**src/rtl/hpdcache_req_arbiter.sv**
```systemverilog
// hpdcache_req_arbiter
// Round-robin arbiter merging N_REQ core-side request streams into a single
// registered request stream toward the cache controller. One output register
// slot; a new request may replace the slot in the same cycle it drains, so
// sustained throughput is one request per cycle.

package hpdcache_params_pkg;
    localparam int unsigned PARAM_REQ_SRC_ID_WIDTH = 3;
endpackage : hpdcache_params_pkg

module hpdcache_req_arbiter #(
    parameter int unsigned N_REQ         = 4,
    parameter int unsigned PAYLOAD_WIDTH = 128,
    parameter int unsigned SRC_ID_WIDTH  = hpdcache_params_pkg::PARAM_REQ_SRC_ID_WIDTH
) (
    input  logic                             clk_i,
    input  logic                             rst_i,

    input  logic [N_REQ-1:0]                 req_valid_i,
    output logic [N_REQ-1:0]                 req_ready_o,
    input  logic [N_REQ*PAYLOAD_WIDTH-1:0]   req_payload_i,

    output logic                             out_valid_o,
    input  logic                             out_ready_i,
    output logic [PAYLOAD_WIDTH-1:0]         out_payload_o,
    output logic [SRC_ID_WIDTH-1:0]          out_src_id_o
);

    localparam int unsigned PTR_W = $clog2(N_REQ);

    // Elaboration-time parameter sanity checks.
    if (N_REQ < 2 || N_REQ > 8) begin : g_bad_n_req
        $error("hpdcache_req_arbiter: N_REQ must be within 2..8");
    end
    if (N_REQ > (2 ** SRC_ID_WIDTH)) begin : g_bad_src_id_width
        $error("hpdcache_req_arbiter: SRC_ID_WIDTH too narrow for N_REQ");
    end

    // Registered state
    logic                       out_valid_q,   out_valid_d;
    logic [PAYLOAD_WIDTH-1:0]   out_payload_q, out_payload_d;
    logic [SRC_ID_WIDTH-1:0]    out_src_id_q,  out_src_id_d;
    logic [PTR_W-1:0]           rr_ptr_q,      rr_ptr_d;

    // Arbitration signals
    logic [N_REQ-1:0]           hi_mask;
    logic [N_REQ-1:0]           req_hi;
    logic [N_REQ-1:0]           pick;
    logic [N_REQ-1:0]           grant_oh;
    logic [PTR_W-1:0]           grant_idx;
    logic [PAYLOAD_WIDTH-1:0]   grant_payload;
    logic                       slot_free;
    logic                       accept;
    logic [N_REQ-1:0]           req_ready;

    // The output slot can take a new request when it is empty or draining now.
    assign slot_free = !out_valid_q || out_ready_i;

    // Round-robin pick: lowest valid index at or above rr_ptr, otherwise the
    // lowest valid index overall (wrap-around). Depends only on valids.
    always_comb begin
        hi_mask   = '0;
        grant_oh  = '0;
        grant_idx = '0;
        for (int k = 0; k < int'(N_REQ); k++) begin
            hi_mask[k] = (PTR_W'(k) >= rr_ptr_q);
        end
        req_hi = req_valid_i & hi_mask;
        pick   = (|req_hi) ? req_hi : req_valid_i;
        for (int k = int'(N_REQ) - 1; k >= 0; k--) begin
            if (pick[k]) begin
                grant_oh    = '0;
                grant_oh[k] = 1'b1;
                grant_idx   = PTR_W'(k);
            end
        end
    end

    // Payload mux for the granted requester; kept off the ready path.
    always_comb begin
        grant_payload = '0;
        for (int k = 0; k < int'(N_REQ); k++) begin
            if (grant_oh[k]) begin
                grant_payload = req_payload_i[k*PAYLOAD_WIDTH +: PAYLOAD_WIDTH];
            end
        end
    end

    // Ready is the grant, gated by slot availability; silent during reset.
    always_comb begin
        req_ready = (slot_free && !rst_i) ? grant_oh : '0;
        accept    = |req_ready;
    end

    // Next-state for the output slot and the round-robin pointer.
    always_comb begin
        out_valid_d   = out_valid_q;
        out_payload_d = out_payload_q;
        out_src_id_d  = out_src_id_q;
        rr_ptr_d      = rr_ptr_q;
        if (accept) begin
            // Covers both an empty slot and replace-on-drain (no bubble).
            out_valid_d   = 1'b1;
            out_payload_d = grant_payload;
            out_src_id_d  = SRC_ID_WIDTH'(grant_idx);
            rr_ptr_d      = (grant_idx == PTR_W'(N_REQ - 1)) ? '0 : grant_idx + PTR_W'(1);
        end else if (out_valid_q && out_ready_i) begin
            out_valid_d = 1'b0;
        end
    end

    // State registers with synchronous reset; a pending output is discarded.
    always_ff @(posedge clk_i) begin
        if (rst_i) begin
            out_valid_q   <= 1'b0;
            out_payload_q <= '0;
            out_src_id_q  <= '0;
            rr_ptr_q      <= '0;
        end else begin
            out_valid_q   <= out_valid_d;
            out_payload_q <= out_payload_d;
            out_src_id_q  <= out_src_id_d;
            rr_ptr_q      <= rr_ptr_d;
        end
    end

    assign req_ready_o   = req_ready;
    assign out_valid_o   = out_valid_q;
    assign out_payload_o = out_payload_q;
    assign out_src_id_o  = out_src_id_q;

endmodule : hpdcache_req_arbiter

```
**config.mk**
```make
export PLATFORM = asap7
export DESIGN_NAME = hpdcache_req_arbiter
export DESIGN_NICKNAME = d
export VERILOG_FILES = /design/src/rtl/hpdcache_req_arbiter.sv
export SDC_FILE = /design/constraint.sdc
export NUM_CORES = 1
export LEC_CHECK = 0
export BUFFER_PORTS_ARGS = -buffer_cell BUFx4_ASAP7_75t_R
export CORE_AREA = 1.5 1.5 21 21.2
export CORNER = TC
export CTS_CLUSTER_DIAMETER = 50
export CTS_CLUSTER_SIZE = 8
export DETAILED_ROUTE_END_ITERATION = 10
export DIE_AREA = 0 0 22.5 22.7
export GPL_ROUTABILITY_DRIVEN = 0
export PLACE_DENSITY = 0.69
export SLEW_MARGIN = 20
export SYNTH_ARGS = -nofsm -noshare
export SYNTH_HDL_FRONTEND = slang
export SYNTH_SLANG_ARGS = --single-unit
```
**constraint.sdc**
```tcl
# times in ps, capacitances in fF
create_clock -name clk_i -period 255 [get_ports clk_i]
set_clock_uncertainty 5 [all_clocks]
set_input_delay 38.25 -clock clk_i [delete_from_list [all_inputs] [get_ports clk_i]]
set_output_delay 38.25 -clock clk_i [all_outputs]
set_load 5 [all_outputs]
```
==> results of run 1 <==
-- stage by stage --
step                      hold WS, ps  util [%]
final                            6.37      62.6
after global routing           -0.380      62.6
after CTS                    0.000777      59.1
after detailed placement         57.4      50.1
after global placement           56.6      50.1
after floorplan                  25.9         -
-- state kept, by name, indices dropped and copies added (netlist names) --
name           count
out_payload_o    128
out_src_id_o       2
rr_ptr_q           2
out_valid_o        1
-- repair_timing --
item,in CTS,in global routing
hold endpoints to repair,132,110
setup endpoints to repair,132,134
gates resized for setup,42,21
pin swaps,7,31
hold buffers,329,163
gates cloned,6,2
setup buffers,14,4
-- per-layer routing --
metal  up-vias  track usage [%]  wire (µm)
M1        5806                -          -
M2        8068             27.0       1970
M3        1745             23.9       2730
M4         413             8.18       1070
M5           6             6.26        533
M6           6                0          0
M7           -                0          0
-- where the power goes --
group          switching (W)  internal [W]
clock network       0.000268      0.000485
registers          0.0000173      0.000700
logic               0.000462      0.000686
total               0.000748       0.00187
-- cell families after synthesis --
group | share of synthesized area (%)
compound gates | 53.1
buf+inv | 12.8
flops | 32.8
simple gates | 1.29
other cells | 0.0370
-- final timing paths --
path                            slack, ps  depth (start not counted)                              to
worst min-delay path                    6                          3  out_payload_o[57]$_SDFFE_PP0P_
worst max register to register        -57                          7  out_payload_o[75]$_SDFFE_PP0P_
worst max-delay path                  -78                          7                  req_ready_o[2]
worst min register to register         59                          1    out_src_id_o[1]$_SDFFE_PP0P_
-- layout make-up --
class | instances | area (µm²)
clock buffers | 31 | 6.04
clock inverters | 1 | 0.102
fillers | 1547 | 141
inverters | 136 | 6.01
multi-input cells | 552 | 64.5
flip-flops and latches | 133 | 38.8
well taps | 144 | 4.20
tie cells | 1 | 0.0437
repair buffers | 1245 | 117
-- tightest hold or removal path: stages --
cell and delay, ps:
BUFx4 22, AO222x2 30, OA21x2 23
-- synth_stat cells --
cell,instances
OA21x2,261
INVx1,135
AO21x1,133
DFFHQNx1,133
AO222x2,128
BUFx2,81
BUFx6f,13
BUFx3,7
AND2x2,5
AOI211x1,3
BUFx12f,3
NOR2x1,3
OAI21x1,3
AO221x1,2
AOI221x1,2
NAND2x1,2
OR3x1,2
AND2x4,1
AND3x1,1
AO32x1,1
AOI21x1,1
INVx3,1
NOR3x1,1
OA211x2,1
OA31x2,1
OR2x2,1
TIELOx1,1
==> results.txt, run 1 <==
Setup CP Type: flip-flop to primary output
Syn avg cell area: 0.128 µm²
Final non-filler cell total: 2243
H-tree levels: 4
Commonest non-fill, non-tap cell in the layout: BUFx4
Area contributors post-synth: DFFHQNx1, OA21x2, AO222x2
DRT iter0 DRCs: 257
Power Density: 11100 mW/mm²
Tot Pwr: 0.00262 W
Synth Register Bits: 133
Critical path cell sequence: BUFx6f, AND2x4, OA31x2, AOI21x1, BUFx6f, AND2x4, BUFx6f
Leak: 242 nW
Unrepaired setup endpoints after global routing: true
Slowest stage delay, CP: 57 ps
CTS tree: done
Failing checks: setup timing
Worst hold path class: input pin to flip-flop
Worst path bufs/invs: 3
Syn Inst Count: 926
WL per Instance: 2.81 µm
Max-cap violations: 0
CP Launch Type: flip-flop
Max-slew headroom at the worst pin: 71.3%
Final setup violation count: 132
I/O pins: 655
Max-slew violation count: 0
Area leader, netlist: DFFHQNx1
Placement-stage cell area: 189 µm²
Inst Count DP: 1694
Vias in the first global route: 14000
Max Fclk: 3000 MHz
Fin. Hold Viols: 0
CP Capture Type: primary output
Slowest cell on crit path: DFFHQNx1
Most frequent cell on the critical path: BUFx6f
Ant diodes: 0
Seq/Total Area, Yosys: 32.8%
Crit path max-delay family: buffers and inverters
Dpl ws: -43.1 ps
Pin count of the biggest net entering global routing: 63
TritonRoute pass-1 iters: 4
GRT Total Usage: 13.2%
Clk slew on worst S/H paths: 15 ps
Die height: 22.7 µm
WL final: 6310 µm
VDD IR max: 4230 µV
Vias: 16000
Ratio of cells with drive above 1 in the final layout: 80.0%
Final Cycle Share: 131%
Mapped Nets: 1445
Yosys cell types: 27
Least-Margin Pin Slew: 91.8 ps
Setup tns final: -6274 ps
Crit Reg-Reg Startpoint: rr_ptr_q[1]$_SDFFE_PP0P_
Port Buf Inserts: 653
Core ar.: 378 µm²
Root buf cell: BUFx4
Min Clock Period, post-route: 333 ps
Hold Crit Start: req_payload_i[441]
Area Growth Syn to Fin: 100%
DRC viols: 0
Yosys Warn Count: 1
Max Root-Sink Buffers: 2
Die footprint: 511 µm²
Synthesized area: 118 µm²
Share of the synthesized area in the top cell type: 32.8%
Later-pin clock latency in the skew report: 87 ps
Worst path arrival time: 290 ps
Inserted Clock Buffers: 17
Post-Layout Inst Area: 237 µm²
Layout Nets: 2605
Initial Utilization: 31.3%
Status: finished, violations left
Crit path from: rr_ptr_q[0]$_SDFFE_PP0P_
Final WS setup: -78.2 ps
First-pass GRT wire length: 8310 µm
Die X: 22.5 µm
CP max FO: 3
CP required: 212 ps
# clock sinks: 133
Remaining global-route overflow: 0
Most frequent cells in the layout: BUFx4, BUFx2, OA21x2
Hpwl dp: 4410 µm
Final ANT Viol Nets: 0
Via density: 7.15
# rows: 72
(Power assumes the default switching activity.)
==> run 2, diff against run 1 <==
--- a/config.mk
+++ b/config.mk
@@ -5,15 +5,17 @@
 export SDC_FILE = /design/constraint.sdc
 export NUM_CORES = 1
 export LEC_CHECK = 0
+export ABC_AREA = 1
 export BUFFER_PORTS_ARGS = -buffer_cell BUFx4_ASAP7_75t_R
-export CORE_AREA = 1.5 1.5 21 21.2
+export CORE_ASPECT_RATIO = 1.4
+export CORE_MARGIN = 1.5
+export CORE_UTILIZATION = 46
 export CORNER = TC
 export CTS_CLUSTER_DIAMETER = 50
 export CTS_CLUSTER_SIZE = 8
 export DETAILED_ROUTE_END_ITERATION = 10
-export DIE_AREA = 0 0 22.5 22.7
 export GPL_ROUTABILITY_DRIVEN = 0
-export PLACE_DENSITY = 0.69
+export PLACE_DENSITY = 0.83
 export SLEW_MARGIN = 20
 export SYNTH_ARGS = -nofsm -noshare
 export SYNTH_HDL_FRONTEND = slang
==> run 2 against run 1 <==
Compared with the run above: the run still ends with setup timing unresolved; global-route usage is 1.9 points higher; die area up 9.2%; clock-buffer cell count decreased by 10; sequential share of layout area shrank 3.8 points; register-to-register slack got worse by 34 ps; sequential power up 13%; largest power group unchanged.
==> results.txt, run 2 <==
Via density: 6.59
Max-slew headroom at the worst pin: 69.3%
Min Clock Period, post-route: 352 ps
Share of the synthesized area in the top cell type: 21.2%
CTS tree: done
Area contributors post-synth: NOR3x1, DFFHQNx1, OAI21x1
DRT iter0 DRCs: 160
Inserted Clock Buffers: 17
Most frequent cells in the layout: BUFx4, INVx1, OAI21x1
Port Buf Inserts: 653
Commonest non-fill, non-tap cell in the layout: BUFx4
Syn Inst Count: 1848
Die X: 20.4 µm
Layout Nets: 3170
Vias in the first global route: 18300
Yosys cell types: 17
Syn avg cell area: 0.105 µm²
Root buf cell: BUFx8
CP Capture Type: primary output
Setup CP Type: flip-flop to primary output
Worst hold path class: input pin to flip-flop
Pin count of the biggest net entering global routing: 35
Max-cap violations: 0
# rows: 89
Unrepaired setup endpoints after global routing: true
First-pass GRT wire length: 10400 µm
M3 WL: 3420 µm
Core ar.: 417 µm²
TritonRoute pass-1 iters: 4
Yosys Warn Count: 1
VDD IR max: 5980 µV
Final Cycle Share: 138%
Fin. Hold Viols: 0
Later-pin clock latency in the skew report: 81 ps
Placement-stage cell area: 272 µm²
H-tree levels: 4
Initial Utilization: 46.8%
Asr flop ratio synth: 0%
Max FFs per register: 128
Worst path arrival time: 309 ps
Leak: 278 nW
Power Density: 12400 mW/mm²
CP max FO: 4
Failing checks: setup timing
Max-slew violation count: 0
Ant diodes: 0
CP required: 212 ps
Fillers: 1593
Hpwl dp: 5370 µm
Synth Register Bits: 133
Post-Layout Inst Area: 308 µm²
Top-count cell post-synth: INVx1
Synthesized area: 195 µm²
Tot Pwr: 0.00381 W
Area leader, netlist: NOR3x1
DRC viols: 0
Final core occ: 73.9%
Die height: 27.3 µm
Ratio of cells with drive above 1 in the final layout: 40.3%
Uppermost layer routed: M5
Max Fclk: 2840 MHz
Max Root-Sink Buffers: 2
# clock sinks: 133
Mapped Nets: 2367
I/O pins: 655
Vias: 18700
CP Launch Type: flip-flop
Status: finished, violations left
Final WS setup: -96.9 ps
Final setup violation count: 137
Clk slew on worst S/H paths: 15 ps
Seq/Total Area, Yosys: 19.9%
Hold_ws: 2.57 ps
M2 WL: 2150 µm
Post-synth top cells: INVx1, NOR2x1, OAI21x1
WL per Instance: 2.53 µm
Die footprint: 558 µm²
Length of routed M4 wiring: 1250 µm
WL final: 7190 µm
Final ANT Viol Nets: 0
Least-Margin Pin Slew: 98.2 ps
GRT Total Usage: 15.1%
Synth Flop Type: DFFHQNx1
Remaining global-route overflow: 0
Area Growth Syn to Fin: 58.1%
run 2: cell types whose count changed after synthesis, moves of 6 or more:
| cell | before | now |
|---|---|---|
| BUFx2 | 81 | 117 |
| BUFx4f | 0 | 6 |
| AOI21x1 | 1 | 134 |
| AO21x1 | 133 | 0 |
| OAI21x1 | 3 | 260 |
| NOR3x1 | 1 | 258 |
| NAND2x1 | 2 | 142 |
| INVx1 | 135 | 521 |
| AO222x2 | 128 | 0 |
| NOR2x1 | 3 | 262 |
| OA21x2 | 261 | 1 |
| BUFx6f | 13 | 1 |
run 2: area by class of cell:
cell class	instances	area [µm²]	share of cell area (%)
multi-input cells	1062	131	42.4
repair buffers	911	103	33.4
flip-flops and latches	133	38.8	12.6
inverters	523	23.0	7.47
clock buffers	21	6.50	2.11
well taps	178	5.19	1.69
clock inverters	9	0.773	0.251
repair inverters	2	0.292	0.0947
tie cells	1	0.0437	0.0142
run 2: metal layers:
| layer | track usage (%) | vias up |
|---|---|---|
| M1 | - | 7159 |
| M2 | 29.3 | 9747 |
| M3 | 31.0 | 1522 |
| M4 | 8.93 | 286 |
| M5 | 4.60 | 0 |
| M6 | 0 | 0 |
| M7 | 0 | - |
run 2: through the flow:
step                setup TNS, ps  cells  setup slack, ps
global route               -12856   2840             -109
CTS                        -11267   2833            -99.1
finish                     -11546   2840            -96.9
floorplan                   -7190   1848            -53.5
detailed placement          -7690   2670            -64.9
global placement            -6811   2670            -57.7
run 2: worst max-delay path, cell delays in order (launching register included):
cell	delay [ps]
DFFHQNx1	62
OAI21x1	28
NAND2x1	15
AOI21x1	18
INVx2	21
NAND2x2	17
BUFx6f	21
NOR3x2	14
BUFx6f	26
run 2: worst paths after layout:
kind | startpoint | to | slack (ps) | cells after the start
worst max-delay path | rr_ptr_q[1]$_SDFFE_PP0P_ | req_ready_o[3] | -97 | 8
worst min register to register | out_payload_o[70]$_SDFFE_PP0P_ | out_payload_o[70]$_SDFFE_PP0P_ | 62 | 3
worst max register to register | rr_ptr_q[1]$_SDFFE_PP0P_ | out_payload_o[56]$_SDFFE_PP0P_ | -92 | 11
worst min-delay path | req_payload_i[168] | out_payload_o[40]$_SDFFE_PP0P_ | 3 | 5
run 2: cells by family after synthesis:
logic type             after synthesis  share of synthesized area (%)
flip-flops                         133                           19.9
AND/OR/NAND/NOR                    667                           39.6
other                                1                         0.0225
buffers and inverters              652                           16.8
AO/OA/AOI/OAI                      395                           23.6
run 2: repair_timing:
item | in CTS | in global routing
setup endpoints to repair | 137 | 137
pin swaps | 54 | 20
setup buffers | 25 | 6
endpoints found under the hold margin | 46 | 1
hold buffers | 79 | 1
gates resized for setup | 243 | 51
gates cloned | 30 | 2
run 2: where the power goes:
group / leakage [nW] / internal, W / total [W] / switching [W]
logic: 237 / 0.000928 / 0.00213 / 0.00120
clock network: 11.2 / 0.000560 / 0.000874 / 0.000313
registers: 30.1 / 0.000778 / 0.000807 / 0.0000286
total: 278 / 0.00227 / 0.00381 / 0.00154
